$ cat src/rtl/regfile_pkg.sv
// ---------------------------------------------------------------------------
// regfile_pkg
// Definitions shared by the parameterised register file and its clear
// sequencer:
//   clr_state_e        - clear sequencer states (idle, clearing, done)
//   RESET_VAL_DEFAULT  - default contents of every register after reset/clear
// ---------------------------------------------------------------------------
package regfile_pkg;

   typedef enum logic [1:0] {
      ST_IDLE  = 2'd0,
      ST_CLEAR = 2'd1,
      ST_DONE  = 2'd2
   } clr_state_e;

   localparam int unsigned RESET_VAL_DEFAULT = 0;

endpackage : regfile_pkg

$ cat src/rtl/regfile_clr_seq.sv
// ---------------------------------------------------------------------------
// regfile_clr_seq
// Walks an index over every register of the file, one register per cycle,
// so the top can overwrite each one with its reset value.
//
// Ports:
//   clk       in   single clock, rising edge
//   rst_n     in   synchronous active-low reset
//   clr_req   in   one-cycle pulse that starts a clear (ignored while busy)
//   clr_busy  out  high for the whole sequence (CLEAR and DONE)
//   clr_we    out  high while the register at clr_idx is to be cleared
//   clr_idx   out  register currently being cleared
//
// A clear occupies DEPTH cycles in CLEAR plus one in DONE, so clr_busy is
// high for DEPTH+1 cycles after the edge that accepts clr_req.
// ---------------------------------------------------------------------------
module regfile_clr_seq
   import regfile_pkg::*;
#(
   parameter int DEPTH  = 16,
   parameter int ADDR_W = $clog2(DEPTH)
) (
   input  logic              clk,
   input  logic              rst_n,
   input  logic              clr_req,
   output logic              clr_busy,
   output logic              clr_we,
   output logic [ADDR_W-1:0] clr_idx
);

   localparam logic [ADDR_W-1:0] LAST_IDX = ADDR_W'(DEPTH - 1);

   clr_state_e        state;
   clr_state_e        state_next;
   logic [ADDR_W-1:0] idx;
   logic [ADDR_W-1:0] idx_next;

   // NOTE: state is updated with non-blocking assignments so that every
   // flop samples the values from before the edge, regardless of the order
   // in which the simulator evaluates blocks.
   always_ff @(posedge clk) begin
      if (!rst_n) begin
         state <= ST_IDLE;
         idx   <= '0;
      end else begin
         state <= state_next;
         idx   <= idx_next;
      end
   end

   // NOTE: every output of this block gets a default first; without it any
   // path that skips an assignment would infer a latch.
   always_comb begin
      state_next = state;
      idx_next   = idx;
      unique case (state)
         ST_IDLE: begin
            if (clr_req) begin
               state_next = ST_CLEAR;
               idx_next   = '0;
            end
         end
         ST_CLEAR: begin
            // DEPTH is a power of two, so the increment wraps back to zero
            // on the last register.
            idx_next = idx + 1'b1;
            if (idx == LAST_IDX) begin
               state_next = ST_DONE;
            end
         end
         ST_DONE: begin
            state_next = ST_IDLE;
         end
         default: begin
            state_next = ST_IDLE;
            idx_next   = '0;
         end
      endcase
   end

   // A request arriving in CLEAR or DONE falls through the case above
   // untouched, which is what makes a busy sequencer ignore it.
   assign clr_busy = (state != ST_IDLE);
   assign clr_we   = (state == ST_CLEAR);
   assign clr_idx  = idx;

endmodule : regfile_clr_seq

$ cat src/rtl/reg_file_param.sv
// ---------------------------------------------------------------------------
// reg_file_param
// Parameterised register file: one write port, two registered read ports
// sharing a read enable, write-first bypass, optional hard-wired zero
// register, and a sequenced clear of all registers to RESET_VAL.
//
// Ports:
//   clk                  in   single clock, rising edge
//   rst_n                in   synchronous active-low reset
//   rd_en                in   captures both read ports on the edge
//   rd_addr1, rd_addr2   in   read addresses
//   rd_data1, rd_data2   out  registered read data (1-cycle latency)
//   wr_en                in   write enable
//   wr_addr              in   write address
//   wr_data              in   write data
//   clr_req              in   one-cycle pulse requesting a full clear
//   clr_busy             out  high while the clear sequence runs
// ---------------------------------------------------------------------------
module reg_file_param
   import regfile_pkg::*;
#(
   parameter int              DATA_W    = 8,
   parameter int              DEPTH     = 16,
   parameter int              ADDR_W    = $clog2(DEPTH),
   parameter int              ZERO_R0   = 0,
   parameter logic [DATA_W-1:0] RESET_VAL = DATA_W'(RESET_VAL_DEFAULT)
) (
   input  logic              clk,
   input  logic              rst_n,
   input  logic              rd_en,
   input  logic [ADDR_W-1:0] rd_addr1,
   input  logic [ADDR_W-1:0] rd_addr2,
   output logic [DATA_W-1:0] rd_data1,
   output logic [DATA_W-1:0] rd_data2,
   input  logic              wr_en,
   input  logic [ADDR_W-1:0] wr_addr,
   input  logic [DATA_W-1:0] wr_data,
   input  logic              clr_req,
   output logic              clr_busy
);

   localparam bit HAS_ZERO_R0 = (ZERO_R0 != 0);

   logic [DATA_W-1:0] regs [DEPTH];

   logic              clr_we;
   logic [ADDR_W-1:0] clr_idx;
   logic              wr_fire;
   logic [DATA_W-1:0] rd_next1;
   logic [DATA_W-1:0] rd_next2;

   regfile_clr_seq #(
      .DEPTH  (DEPTH),
      .ADDR_W (ADDR_W)
   ) u_clr_seq (
      .clk      (clk),
      .rst_n    (rst_n),
      .clr_req  (clr_req),
      .clr_busy (clr_busy),
      .clr_we   (clr_we),
      .clr_idx  (clr_idx)
   );

   // A write really happens only when no clear is running or starting, and
   // never to a hard-wired zero register. The same qualified strobe drives
   // the bypass, so a dropped write can never leak onto a read port.
   assign wr_fire = wr_en && !clr_busy && !clr_req &&
                    !(HAS_ZERO_R0 && (wr_addr == '0));

   // Storage: reset beats clear beats write.
   // NOTE: every register is reset, so this array is built from flops, not
   // an inferred RAM; that is the price of defined contents after rst_n.
   always_ff @(posedge clk) begin
      if (!rst_n) begin
         for (int i = 0; i < DEPTH; i++) begin
            regs[i] <= RESET_VAL;
         end
      end else if (clr_we) begin
         regs[clr_idx] <= RESET_VAL;
      end else if (wr_fire) begin
         regs[wr_addr] <= wr_data;
      end
   end

   // Read-port selection: write-first bypass, then the zero-register override
   // so address 0 reads zero even when a (discarded) write targets it.
   always_comb begin
      rd_next1 = regs[rd_addr1];
      if (wr_fire && (rd_addr1 == wr_addr)) begin
         rd_next1 = wr_data;
      end
      if (HAS_ZERO_R0 && (rd_addr1 == '0)) begin
         rd_next1 = '0;
      end
   end

   always_comb begin
      rd_next2 = regs[rd_addr2];
      if (wr_fire && (rd_addr2 == wr_addr)) begin
         rd_next2 = wr_data;
      end
      if (HAS_ZERO_R0 && (rd_addr2 == '0)) begin
         rd_next2 = '0;
      end
   end

   // Read data resets to zero (not RESET_VAL) and holds while rd_en is low.
   always_ff @(posedge clk) begin
      if (!rst_n) begin
         rd_data1 <= '0;
         rd_data2 <= '0;
      end else if (rd_en) begin
         rd_data1 <= rd_next1;
         rd_data2 <= rd_next2;
      end
   end

endmodule : reg_file_param

$ cat config.mk
export PLATFORM = asap7
export DESIGN_NAME = reg_file_param
export DESIGN_NICKNAME = d
export VERILOG_FILES = /design/src/rtl/regfile_pkg.sv /design/src/rtl/regfile_clr_seq.sv /design/src/rtl/reg_file_param.sv
export SDC_FILE = /design/constraint.sdc
export NUM_CORES = 1
export LEC_CHECK = 0
export ABC_CLOCK_PERIOD_IN_PS = 230
export BUFFER_PORTS_ARGS = -buffer_cell BUFx2_ASAP7_75t_R
export CAP_MARGIN = 20
export CORE_UTILIZATION = 55
export CORNER = BC
export DETAILED_ROUTE_END_ITERATION = 8
export PLACE_DENSITY = 0.74
export SYNTH_ARGS = -nofsm -noshare
export SYNTH_HDL_FRONTEND = slang
export SYNTH_SLANG_ARGS = --single-unit
$ cat constraint.sdc
# times in ps, capacitances in fF
create_clock -name clk -period 230 [get_ports clk]
set_input_delay 46 -clock clk [delete_from_list [all_inputs] [get_ports clk]]
set_output_delay 46 -clock clk [all_outputs]
set_load 0.5 [all_outputs]
==> results of run 1 <==
[layer usage]
layer	track usage	vias to the layer above
M6	0	0
M7	0	-
M2	0.323	6046
M1	-	4084
M3	0.290	858
M4	0.0380	77
M5	0.0280	2
[cells by family after synthesis]
logic type,count (synthesis),share of synthesized area
xor+xnor,10,0.0114
simple gates,418,0.275
flops,160,0.332
buf+inv,208,0.0923
compound gates,364,0.289
[critical path: stages (launching register included)]
cell and delay, ps:
DFFHQNx1 44, BUFx3 20, INVx2 14, AND5x1 40, AO21x2 34, OAI21x1 37, OAI21x1 18
[power groups by stage]
stage / clock network, mW / logic, mW / registers (mW)
floorplan: 0 / 0.257 / 1.11
global placement: 0 / 0.329 / 1.12
detailed placement: 0 / 0.330 / 1.12
CTS: 1.10 / 0.331 / 1.08
global route: 1.13 / 0.345 / 1.08
finish: 1.10 / 0.335 / 1.08
[final timing paths]
| path | start | endpoint | slack [ps] | cells after the start |
|---|---|---|---|---|
| worst max-delay path | u_clr_seq.state[0] | regs[4][7] | 5 | 6 |
| worst min-delay path | wr_data[1] | register | 3 | 2 |
| worst max register to register | u_clr_seq.state[0] | regs[4][7] | 5 | 6 |
| worst min register to register | regs[8][2] | regs[8][2] | 43 | 2 |
[synthesized netlist by cell type, drive strengths merged, types with 2 or more instances]
cell type  number  area share
AND2           48       0.030
OA21           40       0.029
AND4           21       0.015
NOR3            2      0.0042
DFFHQN        160        0.33
AO21           68       0.043
AND5            4      0.0033
AOI21           4      0.0033
OA31            2      0.0031
BUF            97       0.057
NOR2           36       0.022
OR3           112       0.070
AOI22           4      0.0042
AND3           10      0.0062
OR4            26       0.019
OA211         103       0.086
OAI21         114       0.095
AO32           22       0.018
AO221           2      0.0021
INV           111       0.035
XNOR2           9       0.010
NAND2         159        0.10
AO33            4      0.0042
[through the flow]
stage	total power [mW]	utilization	hold WS [ps]	instance area [µm²]
2_1_floorplan	1.37	-	41.8	140
3_3_place_gp	1.44	0.580	42.5	145
3_5_place_dp	1.45	0.580	42.7	145
4_1_cts	2.51	0.604	1.34	151
5_1_grt	2.55	0.604	0.981	151
6_report	2.52	0.604	3.45	151
[cell type report]
cell class / instances / area share
Clock buffer: 25 / 0.0359
Clock inverter: 4 / 0.00252
Timing Repair Buffer: 98 / 0.0606
Multi-Input combinational cell: 792 / 0.536
Inverter: 111 / 0.0326
Sequential cell: 160 / 0.310
Tap cell: 116 / 0.0225
==> flow_summary_export.csv, run 1 <==
group,metric,value,unit
power,p_seq_frac,0.430,
clock_network,ctsHoldBuffers,0,
finish,final_common_cell,"DFFHQNx1",
clock_network,cts_resized,0,
worst_setup_path,worstPathMaxFanout,11,
worst_setup_path,worstPathRequired,278,ps
clock_network,cts_buffer_depth,2,
grt,grt_max_degree,48,
logic_synthesis,ys_warn_count,1,
power,power.switching,628,µW
sta,period_needed,225,ps
sta,fin_skew,4.67,ps
floorplan,row_count,58,
place,pre_cts_ws,8.14,ps
finish,regArea,46.7,µm²
power,p_comb_frac,0.133,
sta,finalWorstSetupSlack,4.64,ps
finish,final_layout_size_suffix_gt1_frac,0.303,
job,cap_violations,0,
grt,grt_pass1_wl,5530,µm
worst_hold_path,hold_path.class,"primary input to register",
logic_synthesis,synth-seq-area-share,0.332,
sta,rsz0062_at_grt,"no",
routing,drt_iter0_drc,389,
power,power_density,16700,nW/µm²
routing,routedWlPerCell,2.89,µm
routing,m4RoutedLength,502,µm
grt,overflow,0,
power,netSwitchingFraction,0.250,
finish,stdcell_count,1306,
floorplan,die_w,18.0,µm
sta,fmax,4440,MHz
routing,drtAntennaViolNets,0,
clock_network,htree_levels,4,
routing,m2Wirelength,1310,µm
clock_network,clk_latency,64,ps
logic_synthesis,synth-main-ff-cell,"DFFHQNx1",
logic_synthesis,yosys.cell_types.count,33,
place,place_inst,1276,
finish,fin_nets,1205,
clock_network,tritoncts,"built",
power,p_int,1.89,mW
status,status,"finished, final reports clean",
routing,vias,11100,
logic_synthesis,synth_nets,1185,
routing,drt_pass1_iterations,4,
clock_network,cts_setup_buffers,0,
finish,multi_input_area,80.8,µm²
power,clock_power_share,0.437,
logic_synthesis,syn_area,140,µm²
grt,track_usage,0.139,
worst_setup_path,endpoint_kind,"register",
place,dp_hpwl,2710,µm
sta,slew_headroom,0.719,
sta,tightest_slew,90.0,ps
sta,slew_violations,0,
routing,wl_m3,1870,µm
worst_setup_path,cp.arrival,273,ps
floorplan,die_area,323,µm²
sta,period_share,0.980,
clock_network,clkTransAtPathRegs,15,ps
routing,maxUsedRoutingLayer,"M6",
logic_synthesis,synth_area_per_cell,0.121,µm²
floorplan,core-area,249,µm²
floorplan,start_util,0.563,
logic_synthesis,synthArstFlopShare,0,
sta,hold_violations,0,
finish,layout_common_cells,"DFFHQNx1 (160), NAND2x1 (145), OAI21x1 (114), OR3x1 (112), INVx1 (107)",
sta,finalSetupViolations,0,
routing,via_per_inst,8.47,
logic_synthesis,syn-instance-count,1160,
clock_network,clockRootBuffer,"BUFx4",
worst_setup_path,critical_path_class,"register to register",
finish,syn2layout_area_growth,7.30,%
logic_synthesis,synth-seq-cells,160,
routing,drt-total-wl,3770,µm
grt,first_global_vias,9576,
clock_network,clock-sinks,160,
power,p_leak,102,nW
clock_network,cts_inserted_buffers,17,
routing,drc,0,
sta,finalSetupTns,0,ps
power,peakVddDrop,0.0118,V
place,routabilityCongestion,0.638,
finish,fillers,1351,
floorplan,io_pins,42,
finish,antenna_cells,0,
place,portBuffers,41,
worst_setup_path,cp-start-kind,"register",
floorplan,die_h,18.0,µm
Power figures use the tool's default switching activity.
==> run 2, diff against run 1 <==
--- a/config.mk
+++ b/config.mk
@@ -11,6 +11,7 @@
 export CORE_UTILIZATION = 55
 export CORNER = BC
 export DETAILED_ROUTE_END_ITERATION = 8
+export MAX_ROUTING_LAYER = M5
 export PLACE_DENSITY = 0.74
 export SYNTH_ARGS = -nofsm -noshare
 export SYNTH_HDL_FRONTEND = slang
==> flow_summary_export.csv, run 2 (same netlist as run 1, synthesis figures left out) <==
group,metric,value,unit
sta,fin_skew,5.08,ps
sta,slew_headroom,0.724,
clock_network,htree_levels,4,
finish,fin_nets,1200,
power,p_seq_frac,0.437,
routing,vias,11000,
place,portBuffers,41,
clock_network,cts_inserted_buffers,17,
power,netSwitchingFraction,0.261,
clock_network,tritoncts,"built",
sta,fmax,4400,MHz
finish,final_common_cell,"DFFHQNx1",
floorplan,io_pins,42,
worst_setup_path,endpoint_kind,"register",
clock_network,ctsHoldBuffers,0,
place,dp_hpwl,2650,µm
job,cap_violations,0,
grt,grt_max_degree,37,
routing,maxUsedRoutingLayer,"M5",
sta,finalSetupViolations,0,
clock_network,clkTransAtPathRegs,14,ps
power,p_int,1.83,mW
power,p_comb_frac,0.134,
worst_hold_path,whs_path_depth,2,
clock_network,cts_resized,0,
sta,slew_violations,0,
clock_network,clk_latency,65,ps
grt,first_global_vias,9533,
power,power_density,16500,nW/µm²
finish,final_area,150,µm²
grt,overflow,0,
worst_setup_path,reg2reg_depth,6,
power,clock_power_share,0.429,
power,peakVddDrop,0.00899,V
sta,finalWorstSetupSlack,2.51,ps
grt,track_usage,0.179,
finish,final_layout_size_suffix_gt1_frac,0.302,
clock_network,clock-sinks,160,
status,status,"finished, final reports clean",
sta,period_needed,227,ps
sta,finalSetupTns,0,ps
worst_setup_path,reg2reg_slack,3,ps
routing,drc,0,
floorplan,row_count,58,
place,routabilityCongestion,0.727,
routing,via_per_inst,8.47,
worst_setup_path,worstPathRequired,279,ps
floorplan,core-area,249,µm²
finish,fillers,1329,
sta,period_share,0.989,
floorplan,start_util,0.563,
sta,rsz0062_at_grt,"no",
clock_network,cts_setup_buffers,0,
finish,antenna_cells,0,
routing,routedWlPerCell,2.83,µm
worst_hold_path,hold_start,"wr_data[0]",
worst_setup_path,worstPathMaxFanout,11,
sta,tightest_slew,88.2,ps
floorplan,die_area,323,µm²
clock_network,cts_buffer_depth,2,
routing,drt-total-wl,3690,µm
place,placedInstanceArea,144,µm²
worst_setup_path,r2r_end,"regs[4][7]",
routing,m2Wirelength,1330,µm
sta,hold_ws,2.76,ps
worst_setup_path,critical_path_class,"register to register",
worst_setup_path,cp.arrival,276,ps
clock_network,clockRootBuffer,"BUFx4",
place,pre_cts_ws,7.82,ps
power,p_leak,102,nW
worst_setup_path,cp-start-kind,"register",
finish,layout_common_cells,"DFFHQNx1 (160), NAND2x1 (145), OAI21x1 (114), OR3x1 (112), INVx1 (107)",
worst_setup_path,worstReg2RegStart,"u_clr_seq.state[0]",
power,p_total,2.47,mW
grt,grt_pass1_wl,5460,µm
worst_hold_path,hold_path.class,"primary input to register",
routing,drtAntennaViolNets,0,
floorplan,die_h,18.0,µm
finish,syn2layout_area_growth,6.99,%
routing,wl_m3,1830,µm
routing,m4RoutedLength,445,µm
floorplan,die_w,18.0,µm
power,power.switching,645,µW
routing,drt_iter0_drc,312,
sta,hold_violations,0,
routing,drt_pass1_iterations,4,
-- run 2: area by class of cell --
class	count	area (µm²)	share of cell area
inverter	111	4.91	0.0327
timing repair buffer	93	8.65	0.0576
tap	116	3.38	0.0225
sequential	160	46.7	0.311
clock buffer	22	4.83	0.0321
multi-input combinational	792	80.8	0.538
clock inverter	9	1.01	0.00670
-- run 2: how the worst max path moves through the flow --
stage          slack, ps           to                from  cells after the start
3_5_place_dp           8   regs[4][7]               rst_n                      6
3_3_place_gp           9   regs[4][7]               rst_n                      6
4_1_cts                8   regs[4][7]  u_clr_seq.state[0]                      6
5_1_grt              0.3   regs[4][7]  u_clr_seq.state[0]                      6
2_1_floorplan         32  regs[14][6]               rst_n                      8
6_report               3   regs[4][7]  u_clr_seq.state[0]                      6
-- run 2: worst max-delay path: stages (launching register included) --
cell and delay [ps]:
DFFHQNx1 44, BUFx3 20, INVx2 14, AND5x1 40
AO21x2 34, OAI21x1 39, OAI21x1 18
-- run 2: power groups by stage --
stage	registers, mW	logic [mW]	clock network (mW)
floorplan	1.11	0.257	0
global placement	1.12	0.325	0
detailed placement	1.12	0.326	0
CTS	1.08	0.327	1.06
global route	1.08	0.341	1.09
finish	1.08	0.331	1.06
-- run 2: stage by stage --
stage / cells / utilization
floorplan: 1160 / -
global placement: 1272 / 0.579
detailed placement: 1272 / 0.579
CTS: 1303 / 0.602
global route: 1303 / 0.602
finish: 1303 / 0.602
-- run 2: per-layer routing --
metal,up-vias,track usage
M7,-,-
M6,0,-
M5,0,0.0276
M4,95,0.0259
M3,823,0.280
M2,6045,0.332
M1,4076,-
==> run 3, diff against run 2 <==
--- a/config.mk
+++ b/config.mk
@@ -5,14 +5,17 @@
 export SDC_FILE = /design/constraint.sdc
 export NUM_CORES = 1
 export LEC_CHECK = 0
+export ABC_AREA = 1
 export ABC_CLOCK_PERIOD_IN_PS = 230
-export BUFFER_PORTS_ARGS = -buffer_cell BUFx2_ASAP7_75t_R
+export BUFFER_PORTS_ARGS = -buffer_cell BUFx4_ASAP7_75t_R
 export CAP_MARGIN = 20
-export CORE_UTILIZATION = 55
+export CELL_PAD_IN_SITES_DETAIL_PLACEMENT = 1
+export CELL_PAD_IN_SITES_GLOBAL_PLACEMENT = 1
+export CORE_UTILIZATION = 51
 export CORNER = BC
 export DETAILED_ROUTE_END_ITERATION = 8
 export MAX_ROUTING_LAYER = M5
-export PLACE_DENSITY = 0.74
+export PLACE_DENSITY_LB_ADDON = 0.1
 export SYNTH_ARGS = -nofsm -noshare
 export SYNTH_HDL_FRONTEND = slang
 export SYNTH_SLANG_ARGS = --single-unit
==> flow_summary_export.csv, run 3 <==
group,metric,value,unit
power,p_leak,102,nW
worst_hold_path,hold_path.class,"primary input to register",
worst_setup_path,worstPathRequired,282,ps
logic_synthesis,synth-seq-area-share,0.303,
logic_synthesis,synth_compound_area_frac,0.362,
logic_synthesis,synth_area_leaders,"DFFHQNx1 (30%), NAND3x1 (14%), OAI21x1 (13%)",
clock_network,tritoncts,"built",
place,placedInstanceArea,163,µm²
routing,via_per_inst,8.08,
power,peakVddDrop,0.00519,V
grt,use_m2,0.322,
grt,first_global_vias,10000,
logic_synthesis,synth_common_cells,"AO21x1 (213), OAI21x1 (169), DFFHQNx1 (160)",
clock_network,clockRootBuffer,"BUFx4",
power,p_seq_frac,0.404,
sta,period_needed,226,ps
clock_network,clk_latency,64,ps
finish,layout_common_cells,"AO21x1 (213), OAI21x1 (169), DFFHQNx1 (156), NAND3x1 (132), AOI21x1 (86)",
floorplan,die_area,375,µm²
clock_network,htree_levels,4,
status,status,"finished, final reports clean",
place,dp_hpwl,2950,µm
worst_setup_path,worstPathMaxFanout,8,
floorplan,die_w,19.4,µm
logic_synthesis,syn-instance-count,1156,
sta,finalSetupViolations,0,
grt,track_usage,0.171,
worst_setup_path,cp.arrival,278,ps
grt,grt_pass1_wl,5900,µm
logic_synthesis,yosys.area_share.simple,0.239,
sta,slew_violations,0,
finish,final_common_cell,"AO21x1",
power,p_comb_frac,0.187,
power,power.switching,742,µW
sta,slew_headroom,0.704,
grt,grtUsagem3,0.263,
sta,hold_violations,0,
logic_synthesis,synth-main-ff-cell,"DFFHQNx1",
sta,tightest_slew,94.7,ps
sta,rsz0062_at_grt,"yes",
floorplan,io_pins,42,
power,netSwitchingFraction,0.276,
logic_synthesis,synth_area_per_cell,0.133,µm²
worst_setup_path,critical_path_class,"register to register",
power,p_int,1.94,mW
finish,final_layout_size_suffix_gt1_frac,0.199,
sta,finalWorstSetupSlack,3.89,ps
worst_setup_path,endpoint_kind,"register",
place,portBuffers,41,
logic_synthesis,yosys.area.top_type,"DFFHQNx1",
routing,drc,0,
logic_synthesis,yosysMostFrequentCell,"AO21x1",
worst_setup_path,critical_path.startpoint,"u_clr_seq.state[0]",
power,clock_power_share,0.409,
finish,antenna_cells,0,
finish,fin_nets,1247,
routing,drt_iter0_drc,242,
grt,top_usage_layer,"M2",
grt,grt_max_degree,54,
worst_setup_path,worstReg2RegStart,"u_clr_seq.state[0]",
finish,multi_input_area,93.7,µm²
logic_synthesis,syn_area,154,µm²
power,power_density,15800,nW/µm²
routing,drtAntennaViolNets,0,
finish,fillers,2048,
clock_network,clock-sinks,160,
logic_synthesis,yosys.cell_types.count,31,
grt,globalRoutem4Util,0.0308,
clock_network,clkTransAtPathRegs,14,ps
routing,vias,11000,
sta,fmax,4420,MHz
grt,overflow,0,
clock_network,cts_inserted_buffers,17,
worst_setup_path,cp-start-kind,"register",
logic_synthesis,synth-seq-cells,160,
logic_synthesis,ys_warn_count,1,
sta,period_share,0.983,
floorplan,row_count,64,
logic_synthesis,synth_comb_area_leader,"compound AO/OA/AOI/OAI gates",
logic_synthesis,synth_nets,1181,
logic_synthesis,synth.top_cell.area_share,0.303,
sta,fin_skew,3.96,ps
finish,regArea,46.7,µm²
job,cap_violations,0,
logic_synthesis,synth_fa_ha_area_frac,0,
finish,syn2layout_area_growth,10.5,%
place,routabilityCongestion,0.676,
worst_hold_path,hold_start,"rd_addr1[3]",
routing,drt-total-wl,3960,µm
routing,drt_pass1_iterations,6,
clock_network,cts_buffer_depth,2,
floorplan,start_util,0.513,
routing,routedWlPerCell,2.91,µm
logic_synthesis,synthArstFlopShare,0,
finish,final_area,170,µm²
place,pre_cts_ws,-7.84,ps
logic_synthesis,synth-xor-area-share,0.00835,
finish,utilization,0.567,
floorplan,core-area,300,µm²
floorplan,die_h,19.4,µm
==> run 3: cell types whose count changed after synthesis, moves of 43 or more <==
cell and change:
AND2x2 -43, AO21x1 +151, AOI21x1 +82, INVx1 -49
NAND2x1 -91, NAND3x1 +132, OA211x2 -100, OAI21x1 +55
OR3x1 -112
==> run 3: routing by layer <==
metal / vias up / wire length [µm]
M4: 49 / 365
M6: 0 / 0
M2: 6228 / 1620
M3: 576 / 1920
M1: 4157 / -
M7: - / 0
M5: 0 / 50
==> run 3: worst paths after layout <==
path / end / slack (ps) / depth (start not counted)
setup / recovery: regs[8][7] / 4 / 8
hold / removal: register / 10 / 4
setup reg to reg: regs[8][7] / 4 / 8
hold reg to reg: regs[9][2] / 35 / 1
==> run 3: area by class of cell <==
class / count / area share
inverter: 61 / 0.0160
clock buffer: 26 / 0.0318
sequential: 160 / 0.275
timing repair buffer: 154 / 0.101
tap: 128 / 0.0220
clock inverter: 5 / 0.00232
multi-input combinational: 828 / 0.552
==> run 3: timing repair <==
item	4_1_cts	5_1_grt
hold buffers	8	0
setup buffers	4	4
hold endpoints to repair	8	0
pin swaps	0	1
gates resized for setup	2	5
gates cloned	0	0
setup endpoints to repair	16	94
==> run 3: per-stage QoR <==
step | hold slack, ps | TNS (ps) | power (mW) | std cells
after global placement | 34.7 | -135 | 1.61 | 1315
after global routing | 8.18 | -37.7 | 2.74 | 1362
after CTS | 7.97 | 0 | 2.69 | 1358
after detailed placement | 35.0 | -340 | 1.61 | 1315
after floorplan | 34.1 | 0 | 1.50 | 1156
final | 10.4 | 0 | 2.69 | 1362
==> run 3: worst max-delay path: stages (launching register included) <==
cell      delay [ps]
DFFHQNx2          51
NAND3x1           22
NOR2x1            24
NOR2x1            17
NOR2x2            19
NAND2x1           27
OAI21x1           15
BUFx6f            21
OAI21x1           10
==> run 3: cells by family after synthesis <==
family,count (synthesis)
buffers and inverters,168
xor gates and xnor gates,8
and+or+nand+nor,295
AOI/OAI and AO/OA,525
DFF,160
==> run 3: power groups by stage <==
stage	registers, mW	clock network [mW]	logic (mW)
after floorplan	1.11	0	0.382
after global placement	1.12	0	0.488
after detailed placement	1.12	0	0.490
after CTS	1.08	1.10	0.500
after global routing	1.08	1.13	0.521
final	1.08	1.10	0.504
